--- config.mk ---
export PLATFORM = ihp-sg13g2
export DESIGN_NAME = soft_bus_arbiter_flat
export DESIGN_NICKNAME = d
export VERILOG_FILES = /design/src/rtl/soft_bus_arbiter_if.sv /design/src/rtl/soft_bus_arbiter.sv /design/src/flat_wrapper.sv
export SDC_FILE = /design/constraint.sdc
export NUM_CORES = 1
export LEC_CHECK = 0
export BUFFER_PORTS_ARGS = -buffer_cell sg13g2_buf_2
export CORE_MARGIN = 20
export CORE_UTILIZATION = 30
export DETAILED_ROUTE_END_ITERATION = 16
export SLEW_MARGIN = 10
export SYNTH_ARGS = -nofsm -noshare
export SYNTH_HDL_FRONTEND = slang
export SYNTH_SLANG_ARGS = --single-unit
--- constraint.sdc ---
create_clock -name clock -period 1.4 [get_ports clock]
set_input_delay 0.28 -clock clock [delete_from_list [all_inputs] [get_ports clock]]
set_output_delay 0.28 -clock clock [all_outputs]
set_load 0.02 [all_outputs]
--- src/rtl/soft_bus_arbiter_if.sv ---
// soft_bus_arbiter_if: requester-side and memory-side signals of the soft bus arbiter.
// The arbiter uses the slave modport; the cores and the memory model use the master modport.
interface soft_bus_arbiter_if #(
   parameter int CHANNELS   = 2,
   parameter int ADDR_WIDTH = 32,
   parameter int DATA_WIDTH = 32,
   parameter int CMD_WIDTH  = 3
);
   localparam int GW = $clog2(CHANNELS);
   logic [CHANNELS*CMD_WIDTH-1:0]  cCommand;
   logic [CHANNELS*ADDR_WIDTH-1:0] cAddress;
   logic [CHANNELS*DATA_WIDTH-1:0] cData;
   logic [CHANNELS-1:0]            hReady;
   logic [CHANNELS-1:0]            hSignal;
   logic [CHANNELS*DATA_WIDTH-1:0] hData;
   logic [CMD_WIDTH-1:0]           mCommand;
   logic [ADDR_WIDTH-1:0]          mAddress;
   logic [DATA_WIDTH-1:0]          mData;
   logic                           mReady;
   logic                           mSignal;
   logic [DATA_WIDTH-1:0]          mRdata;
   logic [GW-1:0]                  grant;
   modport master (
      output cCommand, cAddress, cData, mReady, mSignal, mRdata,
      input  hReady, hSignal, hData, mCommand, mAddress, mData, grant
   );
   modport slave (
      input  cCommand, cAddress, cData, mReady, mSignal, mRdata,
      output hReady, hSignal, hData, mCommand, mAddress, mData, grant
   );
endinterface

--- src/rtl/soft_bus_arbiter.sv ---
// soft_bus_arbiter: registered round-robin sharing of one soft memory port among CHANNELS requesters.
// Define SOFT_ARB_TIMEOUT_EN to end a BUSY phase after TIMEOUT cycles with a faulted response.
module soft_bus_arbiter #(
   parameter int CHANNELS   = 2,
   parameter int ADDR_WIDTH = 32,
   parameter int DATA_WIDTH = 32,
   parameter int CMD_WIDTH  = 3,
   parameter int TIMEOUT    = 255
) (
   input  logic              clock,
   input  logic              reset,
   soft_bus_arbiter_if.slave io_bus
);
   localparam int GW = $clog2(CHANNELS);
   localparam logic [1:0] S_IDLE = 2'd0, S_BUSY = 2'd1, S_RESP = 2'd2;
   logic [1:0]                     r_state;
   logic [GW-1:0]                  r_last, r_grant, w_sel, w_k;
   logic                           w_hit;
   logic [CMD_WIDTH-1:0]           r_mcmd;
   logic [ADDR_WIDTH-1:0]          r_maddr;
   logic [DATA_WIDTH-1:0]          r_mdata, r_rdata;
   logic                           r_sig;
   logic [CMD_WIDTH-1:0]           w_cmd  [CHANNELS];
   logic [ADDR_WIDTH-1:0]          w_addr [CHANNELS];
   logic [DATA_WIDTH-1:0]          w_data [CHANNELS];
   logic [CHANNELS-1:0]            w_req, w_hready, w_hsig;
   logic [CHANNELS*DATA_WIDTH-1:0] w_hdata;
`ifdef SOFT_ARB_TIMEOUT_EN
   localparam int TW = $clog2(TIMEOUT + 1);
   logic [TW-1:0] r_cnt;
`endif
   if (CHANNELS < 2 || CHANNELS > 8 || TIMEOUT < 1) begin : g_bad_params
      $error("soft_bus_arbiter: CHANNELS must be 2..8 and TIMEOUT at least 1");
   end
   for (genvar g = 0; g < CHANNELS; g++) begin : g_ch
      assign w_cmd[g]  = io_bus.cCommand[g*CMD_WIDTH +: CMD_WIDTH];
      assign w_addr[g] = io_bus.cAddress[g*ADDR_WIDTH +: ADDR_WIDTH];
      assign w_data[g] = io_bus.cData[g*DATA_WIDTH +: DATA_WIDTH];
      assign w_req[g]  = |w_cmd[g];
   end
   // Walk last+1, last+2, ... with wrap so the previous owner is searched last.
   always_comb begin
      w_hit = 1'b0;
      w_sel = r_last;
      w_k   = r_last;
      for (int i = 0; i < CHANNELS; i++) begin
         w_k = (w_k == GW'(CHANNELS - 1)) ? '0 : w_k + 1'b1;
         if (w_req[w_k] && !w_hit) begin
            w_hit = 1'b1;
            w_sel = w_k;
         end
      end
   end
   always_comb begin
      w_hready = '0;
      w_hsig   = '0;
      w_hdata  = '0;
      for (int c = 0; c < CHANNELS; c++)
         if (r_state == S_RESP && r_grant == GW'(c)) begin
            w_hready[c] = 1'b1;
            w_hsig[c]   = r_sig;
            w_hdata[c*DATA_WIDTH +: DATA_WIDTH] = r_rdata;
         end
   end
   always_ff @(posedge clock) begin
      if (!reset) begin
         r_state <= S_IDLE;
         r_last  <= GW'(CHANNELS - 1);
         r_grant <= '0;
         r_mcmd  <= '0;
         r_maddr <= '0;
         r_mdata <= '0;
         r_sig   <= 1'b0;
         r_rdata <= '0;
`ifdef SOFT_ARB_TIMEOUT_EN
         r_cnt   <= '0;
`endif
      end else begin
         case (r_state)
            S_IDLE:
               if (w_hit) begin
                  r_mcmd  <= w_cmd[w_sel];
                  r_maddr <= w_addr[w_sel];
                  r_mdata <= w_data[w_sel];
                  r_grant <= w_sel;
                  r_state <= S_BUSY;
`ifdef SOFT_ARB_TIMEOUT_EN
                  r_cnt   <= '0;
`endif
               end
            S_BUSY:
               if (io_bus.mReady) begin
                  r_sig   <= io_bus.mSignal;
                  r_rdata <= io_bus.mRdata;
                  r_mcmd  <= '0;
                  r_state <= S_RESP;
               end
`ifdef SOFT_ARB_TIMEOUT_EN
               else if (r_cnt == TW'(TIMEOUT - 1)) begin
                  r_sig   <= 1'b1;
                  r_rdata <= '0;
                  r_mcmd  <= '0;
                  r_state <= S_RESP;
               end else
                  r_cnt <= r_cnt + 1'b1;
`endif
            S_RESP: begin
               r_last  <= r_grant;
               r_state <= S_IDLE;
            end
            default: r_state <= S_IDLE;
         endcase
      end
   end
   assign io_bus.hReady   = w_hready;
   assign io_bus.hSignal  = w_hsig;
   assign io_bus.hData    = w_hdata;
   assign io_bus.mCommand = r_mcmd;
   assign io_bus.mAddress = r_maddr;
   assign io_bus.mData    = r_mdata;
   assign io_bus.grant    = r_grant;
endmodule

--- src/flat_wrapper.sv ---
// flat-port wrapper written by rule: the top's interface ports become plain ports
module soft_bus_arbiter_flat 
#(
   parameter int CHANNELS   = 2,
   parameter int ADDR_WIDTH = 32,
   parameter int DATA_WIDTH = 32,
   parameter int CMD_WIDTH  = 3,
   parameter int TIMEOUT    = 255
)
  (clock, reset, io_bus_cCommand, io_bus_cAddress, io_bus_cData, io_bus_mReady, io_bus_mSignal, io_bus_mRdata, io_bus_hReady, io_bus_hSignal, io_bus_hData, io_bus_mCommand, io_bus_mAddress, io_bus_mData, io_bus_grant);
  soft_bus_arbiter_if #(.CHANNELS(CHANNELS), .ADDR_WIDTH(ADDR_WIDTH), .DATA_WIDTH(DATA_WIDTH), .CMD_WIDTH(CMD_WIDTH)) io_bus_i ();
  input  logic clock;
  input  logic reset;
  input wire logic [$bits(io_bus_i.cCommand)-1:0] io_bus_cCommand;
  input wire logic [$bits(io_bus_i.cAddress)-1:0] io_bus_cAddress;
  input wire logic [$bits(io_bus_i.cData)-1:0] io_bus_cData;
  input wire logic [$bits(io_bus_i.mReady)-1:0] io_bus_mReady;
  input wire logic [$bits(io_bus_i.mSignal)-1:0] io_bus_mSignal;
  input wire logic [$bits(io_bus_i.mRdata)-1:0] io_bus_mRdata;
  output wire logic [$bits(io_bus_i.hReady)-1:0] io_bus_hReady;
  output wire logic [$bits(io_bus_i.hSignal)-1:0] io_bus_hSignal;
  output wire logic [$bits(io_bus_i.hData)-1:0] io_bus_hData;
  output wire logic [$bits(io_bus_i.mCommand)-1:0] io_bus_mCommand;
  output wire logic [$bits(io_bus_i.mAddress)-1:0] io_bus_mAddress;
  output wire logic [$bits(io_bus_i.mData)-1:0] io_bus_mData;
  output wire logic [$bits(io_bus_i.grant)-1:0] io_bus_grant;
  assign io_bus_i.cCommand = io_bus_cCommand;
  assign io_bus_i.cAddress = io_bus_cAddress;
  assign io_bus_i.cData = io_bus_cData;
  assign io_bus_i.mReady = io_bus_mReady;
  assign io_bus_i.mSignal = io_bus_mSignal;
  assign io_bus_i.mRdata = io_bus_mRdata;
  assign io_bus_hReady = io_bus_i.hReady;
  assign io_bus_hSignal = io_bus_i.hSignal;
  assign io_bus_hData = io_bus_i.hData;
  assign io_bus_mCommand = io_bus_i.mCommand;
  assign io_bus_mAddress = io_bus_i.mAddress;
  assign io_bus_mData = io_bus_i.mData;
  assign io_bus_grant = io_bus_i.grant;
  soft_bus_arbiter #(.CHANNELS(CHANNELS), .ADDR_WIDTH(ADDR_WIDTH), .DATA_WIDTH(DATA_WIDTH), .CMD_WIDTH(CMD_WIDTH), .TIMEOUT(TIMEOUT)) u_core (.clock(clock), .reset(reset), .io_bus(io_bus_i));
endmodule
======== After elaboration in Yosys (flattened, before gate mapping) ========
Cells that the tools add are included.
storage, ports and cells
  register bits ........................... 104
  bits in latches ......................... 0
  bits in writable memories ............... 0
  memory bits (read-only) ................. 0
  output and inout bits ................... 136
  logic and storage cells ................. 62
  memories ................................ 0
cells by class
  $add $sub $neg .......................... 2
  $mul .................................... 0
  div/mod/pow operators ................... 0
  magnitude comparators ................... 3
  equal/unequal tests ..................... 4
  shifts and indexed selects .............. 0
  multiplexer cells ....................... 31
  bitwise gates (word level) .............. 2
  reductions and logical operators ........ 12
operators by type and width
  operator               number
  $mux W32               8
  $mux W3                5
  $mux W1                14
  $pmux W3 S2            1
  $reduce_and A2 Y1      3
  $reduce_or A3 Y1       2
  $lt A1 B2 Y1 const B   2
  $mux W2                2
  $pmux W2 S2            1
  $logic_and A1 B1 Y1    3
  $reduce_and A3 Y1      1
  $add A1 B1 Y1 const B  2
  $eq A2 B1 Y1 const B   1
  $eq A2 B2 Y1 const B   1
  $ge A2 B2 Y1 const B   1
  $logic_not A2 Y1       1
  $ne A2 B1 Y1 const B   1
  $ne A2 B2 Y1 const B   1
  $not A1 Y2             1
  $reduce_bool A2 Y1     1
  $logic_not A1 Y1       1
  $not A1 Y1             1

======== Longest topological paths before layout ========
Gate-level depths: netlist of run 1.
  word-level depth ........................ 14
  mapped depth ............................ 8
  depth with buffers taken out ............ 4

======== Worst setup path before layout of run 1 ========
OpenSTA, ideal clock, no wires.
  path type ............................... input to register
  start ................................... input port io_bus_cCommand[1]
  end ..................................... register u_core.r_maddr[0], in the netlist u_core.io_bus.mAddress[0]
  setup time .............................. 0.118 ns
  data arrival time ....................... 1.044 ns
  data required time ...................... 1.282 ns
  path slack .............................. 0.238 ns
  stages on the path ...................... 8
  buffers on the path ..................... 4
  path through ............................ or3_1 -> buf_4 -> a221oi_1 -> buf_2 -> buf_16 -> buf_16 -> nand2b_2 -> and4_1
between the ends
  word-level cells in the longest chain between the ends .. 11
  elaborated cells on any way between the ends .. 16
ends and longest elaborated chain
  what                                          line                    source
  start, declared                               flat_wrapper.sv:14      input wire logic [$bits(io_bus_i.cCommand)-1:0] io_bus_cCommand;
  $reduce_or A3 Y1 (*)                          soft_bus_arbiter.sv:39  assign w_req[g] = |w_cmd[g];
  $mux W1 (implied by the code) (2 in series)   soft_bus_arbiter.sv:48  if (w_req[w_k] && !w_hit) begin
  $mux W1                                       soft_bus_arbiter.sv:48
  $logic_not A1 Y1                              soft_bus_arbiter.sv:48
  $logic_and A1 B1 Y1                           soft_bus_arbiter.sv:48
  $mux W1                                       soft_bus_arbiter.sv:48
  $not A1 Y2 (implied by the code)              soft_bus_arbiter.sv:83  r_maddr <= w_addr[w_sel];
  $mux W32 (implied by the code) (3 in series)  soft_bus_arbiter.sv:83
  end signal, assigned                          soft_bus_arbiter.sv:83
  end, declared                                 soft_bus_arbiter.sv:20  logic [ADDR_WIDTH-1:0] r_maddr;
Every way passes the cells marked *; elsewhere a longest branch is shown, timed or not. The select of a mux whose other input is x is not followed.
A chain may end at the register's enable or synchronous reset.

======== Worst setup path after layout of run 1 ========
  start ................................... register u_core.r_state[0]
  end ..................................... output port io_bus_hData[29]
between the ends
  word-level cells in the longest chain between the ends .. 3
ends and longest elaborated chain
  what                    line                    source
  start, declared         soft_bus_arbiter.sv:16  logic [1:0] r_state;
  start signal, assigned  soft_bus_arbiter.sv:67  r_state <= S_IDLE;
  start signal, assigned  soft_bus_arbiter.sv:86  r_state <= S_BUSY;
  start signal, assigned  soft_bus_arbiter.sv:96  r_state <= S_RESP;
  $eq A2 B2 Y1            soft_bus_arbiter.sv:59  if (r_state == S_RESP && r_grant == GW'(c)) begin
  $logic_and A1 B1 Y1     soft_bus_arbiter.sv:59
  $mux W32                soft_bus_arbiter.sv:59
  end, declared           flat_wrapper.sv:22      output wire logic [$bits(io_bus_i.hData)-1:0] io_bus_hData;
No other way between the ends.

==> key figures, run 1 <==
Worst hold path
  • Tightest Hold Check Type: primary input to flop
  • Hold path depth: 3

Clocking
  • Skew-Pair Late Insertion Delay: approximately 0.3 ns
  • CTS max path bufs: 2
  • Clock-pin slew on the worst setup and hold paths: approximately 0.030 ns
  • Total number of H-tree levels: 4
  • CTS Buf Count: 17
  • CTS tree: done
  • Num Clock Sinks: between 100 and 150
  • CTS Root Buffer Type: buf_8

Routing
  • Top Metal Used: Metal4
  • DR vias: about 5600
  • DR WL Metal3: between 15000 and 20000 um
  • DR iter-0 viols: 214
  • Vias/cell: between 4 and 5
  • Metal2 wire length: roughly 15000 um
  • # DRC: 0
  • Wirelength, routed: 30510 um
  • Wire length per cell: 27.29 um
  • Metal4 routed WL: approximately 310 um
  • Number of iterations in the first detailed-routing pass: 4
  • Final ANT Viol Nets: 0

Timing
  • Final WS setup: -0.02204 ns
  • Setup TNS: -0.2502 ns
  • Worst hold margin: approximately 0.15 ns
  • RSZ-0062 raised after global routing: true
  • Peak Freq: 0.7032 GHz
  • Slew Viols, Final: 0
  • Clock Skews: ~0.0029 ns
  • Measured slew at the worst slew-check pin: 0.2315 ns
  • Slew headroom: approximately 90%
  • Final hold violations: 0
  • Period utilization: 101.6%
  • Max-fanout violation count: 1
  • Final setup viols: 24
  • Post-layout minimum cycle time: between 1 and 1.5 ns

Global route
  • Grt total ovfl: 0
  • Largest net degree at the start of global routing: 17
  • Vias in the first global route: approximately 6000
  • Initial antenna violation count: 0
  • Wire length of the first global-routing pass: around 44000 um
  • GR Util All Layers: 7.642%

Finish
  • Most common cell after layout, fill and taps aside: buf_2
  • Design area: 15740 um2
  • Area Overhead vs Synth: 49.13%
  • Fillers: 2058
  • Share of layout cells above drive strength 1: between 30% and 40%
  • Diodes inserted: 0
  • Final net count: 1282
  • Most frequent cells in the layout: buf_2, nand2b_1, tiehi

Floorplan
  • I/O Pins: about 310
  • Die Wd: ~230 um
  • Starting Density: a little under a third
  • Site Rows: 48
  • # Taps: 0
  • Core Area: 33970 um2
  • DIE HEIGHT: 227.6 um
  • Die ar.: ~52000 um2

Outcome
  • Violated checks: fanout limit, setup timing
  • Outcome: complete, but fails checks

Critical path
  • Critical path class: flop to output pin
  • CP endpoint kind: output pin
  • Critical Path, Cell by Cell: nand2b_2 > buf_1 > nor2_2 > buf_8 > buf_16 > buf_16 > and2_1 > buf_8
  • CP peak stage delay: around 0.18 ns
  • Crit path required time: approximately 1.1 ns
  • FF-to-FF path depth: 15
  • Critical path depth in cells: 8
  • Crit path launch type: flop
  • Worst path arrival time: around 1.1 ns
  • Crit path buffers/inverters: 5
  • Crit Path Max Fanout: 8
  • Cell family with most CP delay: buffers and inverters
  • Slowest stage cell, crit path: dfrbpq_2

Synth
  • Synth Cell Area: around 11000 um2
  • Register bit total from synthesis: approximately 100
  • XOR/XNOR share of the synthesized area: 0%
  • Avg Synthesized Cell Area: around 17 um2
  • Main combinational cell family by area after synthesis: simple AND/OR/NAND/NOR gates
  • Post-synthesis mux area share: 0%
  • Fraction of the mapped netlist area in compound gates: ~4.4%
  • Yosys Warn Count: 1
  • Distinct cell type count after synthesis: 24
  • Seq/Total Area, Yosys: between 40% and 50%
  • Simple-gate share of the synthesized area: 39.95%
  • Post-Synthesis Cells: between 600 and 700

Place
  • Hpwl dp: between 20000 and 30000 um
  • I/O Buffers: approximately 310
  • Setup WS pre-CTS: -0.2019 ns
  • DP Area: between 10000 and 15000 um2
  • Gpl congestion: 0.6132

Pwr
  • Pwr/cell area: 524.5 nW/um2
  • Total power: roughly 8.3 mW
  • P_leak: around 1300 nW
  • Worst VDD drop: slightly below 0.01 V

Run
  • MaxCap Viol Count: 0
[state kept, by name, summed over array words and instances, names as in the netlist]
signal                  count
u_core.io_bus.mAddress     32
u_core.io_bus.mData        32
u_core.r_rdata             32
u_core.io_bus.mCommand      3
u_core.r_state              2
u_core.io_bus.grant         1
u_core.r_last               1
u_core.r_sig                1
[power by group]
| group | switching [mW] | internal, mW | total, mW |
|---|---|---|---|
| Sequential | 0.0890 | 4.32 | 4.41 |
| Clock | 0.906 | 1.73 | 2.63 |
| Combinational | 0.575 | 0.636 | 1.21 |
[metal layers]
layer | up-vias | global-route usage (%)
Metal2 | 2495 | 17.12
Metal5 | - | 0
Metal3 | 58 | 13.75
Metal4 | 0 | 0
Metal1 | 3010 | -
[path summary, 6_finish.rpt]
path / from / endpoint / slack (ns)
worst min-delay path: io_bus_mRdata[30] / u_core.r_rdata[30]$_SDFFE_PN0P_ / 0.15
worst max register to register: u_core.r_state[0]$_SDFFE_PN0P_ / u_core.r_last$_SDFFE_PN1P_ / 0.06
worst max-delay path: u_core.r_state[0]$_SDFFE_PN0P_ / io_bus_hData[29] / -0.02
worst min register to register: u_core.io_bus.mCommand[0]$_SDFFE_PN0P_ / u_core.io_bus.mCommand[0]$_SDFFE_PN0P_ / 0.29
[stage by stage]
| step | util [%] | instances |
|---|---|---|
| floorplan | - | 729 |
| global placement | 42.10 | 1071 |
| detailed placement | 42.12 | 1072 |
| CTS | 45.43 | 1117 |
| global route | 46.34 | 1118 |
| finish | 46.34 | 1118 |
[synth_stat cells]
| cell type | n | area (um2) |
|---|---|---|
| nand3_1 | 3 | 27.22 |
| buf_8 | 2 | 47.17 |
| or3_1 | 3 | 38.10 |
| a21o_1 | 1 | 12.70 |
| nand2b_1 | 142 | 1288 |
| nand2_1 | 69 | 500.8 |
| nor3_1 | 1 | 9.072 |
| nand2b_2 | 48 | 696.7 |
| dfrbpq_1 | 104 | 5095 |
| or2_1 | 3 | 27.22 |
| nand4_1 | 3 | 32.66 |
| and4_1 | 63 | 914.5 |
| a21oi_1 | 38 | 344.7 |
| o21ai_1 | 7 | 63.50 |
| buf_16 | 6 | 272.2 |
| a221oi_1 | 3 | 43.55 |
| inv_1 | 8 | 43.55 |
| and2_1 | 66 | 598.8 |
| buf_4 | 7 | 101.6 |
| nor2_1 | 10 | 72.58 |
| nor2_2 | 1 | 10.89 |
| buf_1 | 16 | 116.1 |
| buf_2 | 21 | 190.5 |
| tiehi | 1 | 7.258 |
[tightest hold or removal path: stages]
cell     delay, ns
buf_2         0.06
nand2_1       0.03
a21oi_1       0.05
[final cells by class]
type / count / area, um2 / share of cell area (%)
clock buffers: 17 / 749.3 / 4.761
clock inverters: 8 / 43.55 / 0.2767
inverters: 8 / 43.55 / 0.2767
multi-input cells: 461 / 4710 / 29.93
flip-flops and latches: 104 / 5098 / 32.39
tie cells: 104 / 754.8 / 4.795
repair buffers: 416 / 4340 / 27.57
[kinds of logic after synthesis]
group                  Yosys count
AND/OR/NAND/NOR                412
other                            1
AO/OA/AOI/OAI                   49
flip-flops                     104
buffers and inverters           60
[repair_timing]
action | CTS | global route
pin swaps | 2 | 2
setup endpoints to repair | 74 | 67
resized for setup | 23 | 28
hold buffers | 0 | 0
setup buffers | 20 | 3
Note: power is estimated with default switching activity, not from simulation.
==> run 2: changes to the inputs <==
- CORE_UTILIZATION: 30 -> 49
- PLACE_DENSITY: default -> 0.83
==> run 2 against run 1 <==
Net effect:
- the run ends with fanout limit unresolved
- maximum frequency is 3.0% higher
- sequential share of layout area is 0.24 points higher
- clock skew is 0.0066 ns higher
- via count is 0.67% higher
- wire length is 3.4% lower
- utilization is 28 points higher
- final area is 0.77% lower
- critical path type unchanged
==> key figures, run 2 (synthesized netlist as in run 1, its figures left out) <==
Outcome
  • Outcome: complete, but fails checks (unchanged)
  • Violated checks: fanout limit (was fanout limit, setup timing)

Place
  • Gpl congestion: 0.6295 (was 0.6132)
  • Setup WS pre-CTS: -0.01712 ns (was -0.2019 ns)
  • Placed cell count: 1068 (was 1072)
  • Hpwl dp: 23790 um (was 25240 um)
  • I/O Buffers: 305 (unchanged)

Clocking
  • Hold buffers post-CTS: 0 (unchanged)
  • Total number of H-tree levels: 4 (unchanged)
  • CTS Buf Count: 17 (unchanged)
  • CTS Root Buffer Type: buf_8 (unchanged)
  • Skew-Pair Late Insertion Delay: 0.30 ns (about the same)
  • CTS tree: done (unchanged)
  • Clock-pin slew on the worst setup and hold paths: 0.03 ns (about the same)
  • Num Clock Sinks: 104 (unchanged)
  • CTS max path bufs: 2 (unchanged)

Critical path
  • Worst r2r src: u_core.r_state[1]$_SDFFE_PN0P_ (was u_core.r_state[0]$_SDFFE_PN0P_)
  • RR Endpoint: u_core.io_bus.mData[26]$_SDFFE_PN0P_ (was u_core.r_last$_SDFFE_PN1P_)
  • CP startpoint: u_core.r_state[0]$_SDFFE_PN0P_ (unchanged)
  • FF-to-FF path depth: 7 (was 15)
  • Critical Path Sink: io_bus_hData[34] (was io_bus_hData[29])
  • Crit path launch type: flop (unchanged)
  • Setup slack, reg-to-reg: 0.13 ns (was 0.06 ns)
  • Worst path arrival time: 1.10 ns (was 1.14 ns)
  • Crit Path Max Fanout: 6 (was 8)
  • Crit path required time: 1.12 ns (about the same)
  • CP endpoint kind: output pin (unchanged)
  • Critical path class: flop to output pin (unchanged)

Global route
  • Grt total ovfl: 0 (unchanged)
  • GR Util All Layers: 10.67% (was 7.642%)
  • Initial antenna violation count: 0 (unchanged)
  • Vias in the first global route: 5810 (was 6048)
  • Largest net degree at the start of global routing: 17 (unchanged)
  • Wire length of the first global-routing pass: 41090 um (was 44060 um)

Floorplan
  • Starting Density: 50.19% (was 31.07%)
  • Die ar.: 34880 um2 (was 51790 um2)
  • Core Area: 21030 um2 (was 33970 um2)
  • DIE HEIGHT: 186.8 um (was 227.6 um)
  • I/O Pins: 306 (unchanged)
  • Site Rows: 38 (was 48)
  • Die Wd: 186.8 um (was 227.6 um)
  • # Taps: 0 (unchanged)

Routing
  • Final ANT Viol Nets: 0 (unchanged)
  • Top Metal Used: Metal5 (was Metal4)
  • Wire length per cell: 26.83 um (was 27.29 um)
  • Metal4 routed WL: 1020 um (was 309 um)
  • DR WL Metal3: 12760 um (was 15060 um)
  • Vias/cell: 5.100 (was 4.976)
  • Number of iterations in the first detailed-routing pass: 4 (unchanged)
  • DR iter-0 viols: 305 (was 214)
  • # DRC: 0 (unchanged)
  • DR vias: 5600 (was 5563)
  • Metal2 wire length: 15670 um (was 15140 um)
  • Wirelength, routed: 29460 um (was 30510 um)

Timing
  • RSZ-0062 raised after global routing: true (unchanged)
  • Max-fanout violation count: 1 (unchanged)
  • Slew headroom: 90.83% (was 90.77%)
  • Final hold violations: 0 (unchanged)
  • Measured slew at the worst slew-check pin: 0.2299 ns (was 0.2315 ns)
  • Peak Freq: 0.7244 GHz (was 0.7032 GHz)
  • Post-layout minimum cycle time: 1.381 ns (was 1.422 ns)
  • Final WS setup: 0.01946 ns (was -0.02204 ns)
  • Clock Skews: 0.009530 ns (was 0.002898 ns)
  • Period utilization: 98.61% (was 101.6%)
  • Slew Viols, Final: 0 (unchanged)
  • Final setup viols: 0 (was 24)

Finish
  • Most frequent cells in the layout: buf_2, nand2b_1, tiehi (unchanged)
  • Share of layout cells above drive strength 1: 38.25% (was 38.73%)
  • Final net count: 1262 (was 1282)
  • Post-Layout Cell Count: 1098 (was 1118)
  • Layout Utilization: 74.27% (was 46.34%)
  • Diodes inserted: 0 (unchanged)
  • Area Overhead vs Synth: 47.98% (was 49.13%)
  • Fillers: 941 (was 2058)
  • Most common cell after layout, fill and taps aside: buf_2 (unchanged)

Run
  • MaxCap Viol Count: 0 (unchanged)

Pwr
  • Pwr/cell area: 522.5 nW/um2 (was 524.5 nW/um2)
  • Worst VDD drop: 0.01454 V (was 0.009611 V)
  • Total power: 8.160 mW (was 8.256 mW)
  • P_leak: 474.8 nW (was 1250 nW)

Worst hold path
  • Tightest Hold Check Type: primary input to flop (unchanged)
-- run 2: changes by cell type in the layout (fill, tap and decap cells not counted), moves of 3 or more --
cell    previous run  this run
and2_1            60        63
and2_2             6         3
buf_1             61        50
buf_16            21        16
buf_2            309       294
buf_4             11         3
buf_8             31        50
-- run 2: final cells by class --
type | instances | area (um2) | area share, %
tie cells | 104 | 754.8 | 4.833
flip-flops and latches | 104 | 5097 | 32.63
repair buffers | 396 | 4229 | 27.08
clock buffers | 17 | 749.3 | 4.798
inverters | 8 | 45.36 | 0.2904
multi-input cells | 461 | 4699 | 30.09
clock inverters | 8 | 43.55 | 0.2788
-- run 2: report_power, final --
group / switching (mW) / total [mW] / internal [mW]
combinational: 0.562 / 1.16 / 0.598
clock: 0.861 / 2.59 / 1.73
sequential: 0.0905 / 4.41 / 4.32
-- run 2: routing by layer --
layer   vias to the layer above  GRT usage [%]
Metal1                     2968              -
Metal2                     2515          26.52
Metal3                      115          16.93
Metal4                        2         0.3260
Metal5                        -              0
-- run 2: worst max-delay path: stages (launching register included) --
cell and delay [ns]:
dfrbpq_2 0.18, nand2b_2 0.12, nor2_2 0.09, buf_8 0.11, buf_2 0.10, and2_1 0.10
buf_2 0.10
-- run 2: how the worst min path moves through the flow --
| stage | startpoint | end | slack (ns) | cells after the start |
|---|---|---|---|---|
| floorplan | u_core.r_rdata[0]$_SDFFE_PN0P_ | u_core.r_rdata[0]$_SDFFE_PN0P_ | 0.29 | 2 |
| global placement | u_core.io_bus.mData[9]$_SDFFE_PN0P_ | u_core.io_bus.mData[9]$_SDFFE_PN0P_ | 0.29 | 2 |
| detailed placement | u_core.io_bus.mCommand[0]$_SDFFE_PN0P_ | u_core.io_bus.mCommand[0]$_SDFFE_PN0P_ | 0.29 | 2 |
| CTS | io_bus_mSignal | u_core.r_sig$_SDFFE_PN0P_ | 0.13 | 3 |
| global route | io_bus_mRdata[26] | u_core.r_rdata[26]$_SDFFE_PN0P_ | 0.13 | 3 |
| finish | io_bus_mRdata[13] | u_core.r_rdata[13]$_SDFFE_PN0P_ | 0.15 | 3 |
-- run 2: per-stage QoR --
stage / area, um2 / hold slack [ns] / TNS (ns)
finish: 15620 / 0.1542 / 0
global route: 15620 / 0.1306 / -1.157
CTS: 15070 / 0.1281 / -0.02959
detailed placement: 14150 / 0.2911 / -0.08330
global placement: 14150 / 0.2871 / 0
floorplan: 11300 / 0.2856 / 0
-- run 2: what timing repair did --
item                                    in CTS  in global routing
endpoints found under the setup margin      67                 65
setup buffers                                2                  3
pin swaps                                    1                  1
resized for setup                           21                 46
==> run 3: changes to the inputs <==
- ABC_AREA: default -> 1
- CORE_MARGIN: 20 -> default
- CORE_UTILIZATION: 49 -> 48
==> run 3 against run 2 <==
Net effect:
- the run ends with fanout limit, setup timing unresolved
- sequential power grew 2%
- critical path depth rose by 1
- register-to-register slack better by 0.05 ns
- synthesized area is 6.0% lower
- utilization is 0.27 points higher
- sequential cell count is the same
- non-clock buffer count up 14
- clock power hardly changed
- largest cell class unchanged
==> key figures, run 3 <==
Outcome
  • Outcome: complete, but fails checks (unchanged)
  • Violated checks: fanout limit, setup timing (was fanout limit)

Routing
  • Vias/cell: 5.508 (was 5.100)
  • DR vias: 6169 (was 5600)
  • Final ANT Viol Nets: 0 (unchanged)
  • # DRC: 0 (unchanged)
  • Metal2 wire length: 16950 um (was 15670 um)
  • DR iter-0 viols: 393 (was 305)
  • Wirelength, routed: 31450 um (was 29460 um)
  • Number of iterations in the first detailed-routing pass: 5 (was 4)
  • DR WL Metal3: 13010 um (was 12760 um)
  • Metal4 routed WL: 1489 um (was 1020 um)
  • Wire length per cell: 28.08 um (was 26.83 um)

Timing
  • Period utilization: 103.7% (was 98.61%)
  • Final WS setup: -0.05166 ns (was 0.01946 ns)
  • RSZ-0062 raised after global routing: true (unchanged)
  • Slew headroom: 92.65% (was 90.83%)
  • Measured slew at the worst slew-check pin: 0.1842 ns (was 0.2299 ns)
  • Max-fanout violation count: 1 (unchanged)
  • Worst hold margin: 0.1612 ns (was 0.1542 ns)
  • Final hold violations: 0 (unchanged)
  • Clock Skews: 0.005711 ns (was 0.009530 ns)
  • Final setup viols: 26 (was 0)
  • Post-layout minimum cycle time: 1.452 ns (was 1.381 ns)
  • Slew Viols, Final: 0 (unchanged)
  • Peak Freq: 0.6889 GHz (was 0.7244 GHz)

Floorplan
  • DIE HEIGHT: 178.8 um (was 186.8 um)
  • Die Wd: 178.8 um (was 186.8 um)
  • # Taps: 0 (unchanged)
  • Starting Density: 49.58% (was 50.19%)
  • Core Area: 20010 um2 (was 21030 um2)
  • Die ar.: 31950 um2 (was 34880 um2)
  • I/O Pins: 306 (unchanged)
  • Site Rows: 37 (was 38)

Critical path
  • Crit Path Max Fanout: 7 (was 6)
  • Cell family with most CP delay: buffers and inverters (unchanged)
  • Crit path launch type: flop (unchanged)
  • Crit path required time: 1.12 ns (about the same)
  • CP endpoint kind: output pin (unchanged)
  • Critical Path, Cell by Cell: inv_2 > nand2_2 > nor2_2 > inv_4 > buf_8 > nor2_2 > buf_8 (was nand2b_2 > nor2_2 > buf_8 > buf_2 > and2_1 > buf_2)
  • CP peak stage delay: 0.19 ns (was 0.18 ns)
  • Crit path buffers/inverters: 4 (was 3)
  • Worst path arrival time: 1.17 ns (was 1.10 ns)
  • Slowest stage cell, crit path: dfrbpq_1 (was dfrbpq_2)
  • Critical path class: flop to output pin (unchanged)

Global route
  • Largest net degree at the start of global routing: 17 (unchanged)
  • Gr busiest metal: Metal2 (unchanged)
  • Metal2 Use GR: 28.42% (was 26.52%)
  • GR Util All Layers: 11.38% (was 10.67%)
  • Initial antenna violation count: 0 (unchanged)
  • Metal4 Track Usage GR: 0.4102% (was 0.3260%)
  • Grt total ovfl: 0 (unchanged)
  • Wire length of the first global-routing pass: 40800 um (was 41090 um)
  • Vias in the first global route: 6009 (was 5810)
  • Metal3 usage: 17.82% (was 16.93%)

Clocking
  • Total number of H-tree levels: 4 (unchanged)
  • Clock-pin slew on the worst setup and hold paths: 0.03 ns (about the same)
  • CTS max path bufs: 2 (unchanged)
  • CTS Buf Count: 17 (unchanged)
  • CTS tree: done (unchanged)
  • Hold buffers post-CTS: 0 (unchanged)
  • Skew-Pair Late Insertion Delay: 0.29 ns (was 0.30 ns)
  • CTS Root Buffer Type: buf_8 (unchanged)
  • Num Clock Sinks: 104 (unchanged)

Synth
  • Yosys Warn Count: 1 (unchanged)
  • Post-Synthesis Cells: 636 (was 626)
  • Register bit total from synthesis: 104 (unchanged)
  • Seq/Total Area, Yosys: 51.36% (was 48.27%)
  • Most frequent cells after synthesis: a21oi_1, dfrbpq_1, o21ai_1, nand2_1, nor2_1 (was nand2b_1, dfrbpq_1, nand2_1, and2_1, and4_1)
  • Largest cells by area after synthesis: dfrbpq_1, a21oi_1, o21ai_1 (was dfrbpq_1, nand2b_1, and4_1)
  • Top cell type's share of synthesized area: 51.36% (was 48.27%)
  • Distinct cell type count after synthesis: 23 (was 24)
  • Synth Cell Area: 9919 um2 (was 10550 um2)
  • Yosys top cell by area: dfrbpq_1 (unchanged)
  • Main synth FF type: dfrbpq_1 (unchanged)
  • Avg Synthesized Cell Area: 15.60 um2 (was 16.86 um2)
  • Most common cell in the netlist: a21oi_1 (was nand2b_1)

Pwr
  • Pwr/cell area: 557.5 nW/um2 (was 522.5 nW/um2)
  • Worst VDD drop: 0.006743 V (was 0.01454 V)
  • P_leak: 445.1 nW (was 474.8 nW)
  • Total power: 8.314 mW (was 8.160 mW)

Place
  • Gpl congestion: 0.6044 (was 0.6295)
  • I/O Buffers: 305 (unchanged)
  • Hpwl dp: 23270 um (was 23790 um)

Finish
  • Final net count: 1284 (was 1262)
  • Area Overhead vs Synth: 50.34% (was 47.98%)
  • Most common cell after layout, fill and taps aside: buf_2 (unchanged)
  • Share of layout cells above drive strength 1: 38.30% (was 38.25%)
  • Most frequent cells in the layout: buf_2, a21oi_1, dfrbpq_1, tiehi, o21ai_1 (was buf_2, nand2b_1, tiehi)
  • Fillers: 886 (was 941)
  • Diodes inserted: 0 (unchanged)

Worst hold path
  • Tightest Hold Check Type: primary input to flop (unchanged)

Run
  • MaxCap Viol Count: 0 (unchanged)
-- run 3: cell count changes after synthesis, moves of 4 or more --
| cell | change |
|---|---|
| buf_2 | -8 |
| a21oi_1 | +127 |
| nand2b_1 | -141 |
| and2_1 | -64 |
| buf_8 | +4 |
| and4_1 | -63 |
| nand2b_2 | -47 |
| nand2_1 | +9 |
| buf_1 | -6 |
| buf_4 | +12 |
| nor2_1 | +64 |
| o21ai_1 | +90 |
| inv_1 | +31 |
-- run 3: what timing repair did --
item / 4_1_cts / 5_1_grt
setup endpoints to repair: 63 / 63
gates resized for setup: 8 / 106
setup buffers: 0 / 6
pin swaps: 0 / 4
-- run 3: cells by family (layout without fill, tap and decap cells) --
logic type,after synthesis,after routing,share of synthesized area (%)
flops,104,104,51.36
other cells,1,104,0.07317
compound gates,262,262,23.96
buf+inv,96,477,11.34
simple gates,173,173,13.26
-- run 3: per-layer routing --
layer,part of all wire [%],vias up
Metal5,0,-
Metal4,4.7,0
Metal3,41,235
Metal2,54,2872
Metal1,-,3062
-- run 3: worst paths after layout --
check / from / endpoint / slack, ns / depth (start not counted)
worst min register to register: u_core.io_bus.mCommand[2]$_SDFFE_PN0P_ / u_core.io_bus.mCommand[2]$_SDFFE_PN0P_ / 0.31 / 2
worst max register to register: u_core.r_state[1]$_SDFFE_PN0P_ / u_core.io_bus.mAddress[25]$_SDFFE_PN0P_ / 0.18 / 6
worst max-delay path: u_core.r_state[0]$_SDFFE_PN0P_ / io_bus_hSignal[1] / -0.05 / 7
worst min-delay path: io_bus_cData[3] / u_core.io_bus.mData[3]$_SDFFE_PN0P_ / 0.16 / 3
-- run 3: worst min-delay path: cells and delay by family --
| family | cells | cell delay (ns) |
|---|---|---|
| AND/OR/NAND/NOR | 1 | 0.03 |
| buffers and inverters | 1 | 0.06 |
| AO/OA/AOI/OAI | 1 | 0.05 |
-- run 3: layout make-up --
cell class | instances | area [um2] | share of cell area [%]
clock inverters | 8 | 43.55 | 0.2920
multi-input cells | 435 | 3928 | 26.34
tie cells | 104 | 754.8 | 5.061
inverters | 42 | 254.0 | 1.703
repair buffers | 410 | 4088 | 27.41
flip-flops and latches | 104 | 5095 | 34.16
clock buffers | 17 | 749.3 | 5.025
-- run 3: per-stage QoR --
stage	worst slack, ns	TNS [ns]	util [%]	std cells	area (um2)
floorplan	0.2793	0	-	739	10670
global placement	0.1583	0	66.79	1089	13360
detailed placement	0.1336	0	66.79	1089	13360
CTS	-0.01807	-0.04967	70.86	1114	14180
global route	-0.1124	-3.748	74.54	1120	14910
finish	-0.05166	-0.4163	74.54	1120	14910
-- run 3: power breakdown --
group	switching, mW	total, mW	internal (mW)
clock	0.897	2.62	1.73
sequential	0.0966	4.48	4.38
combinational	0.743	1.21	0.472
total	1.74	8.31	6.58
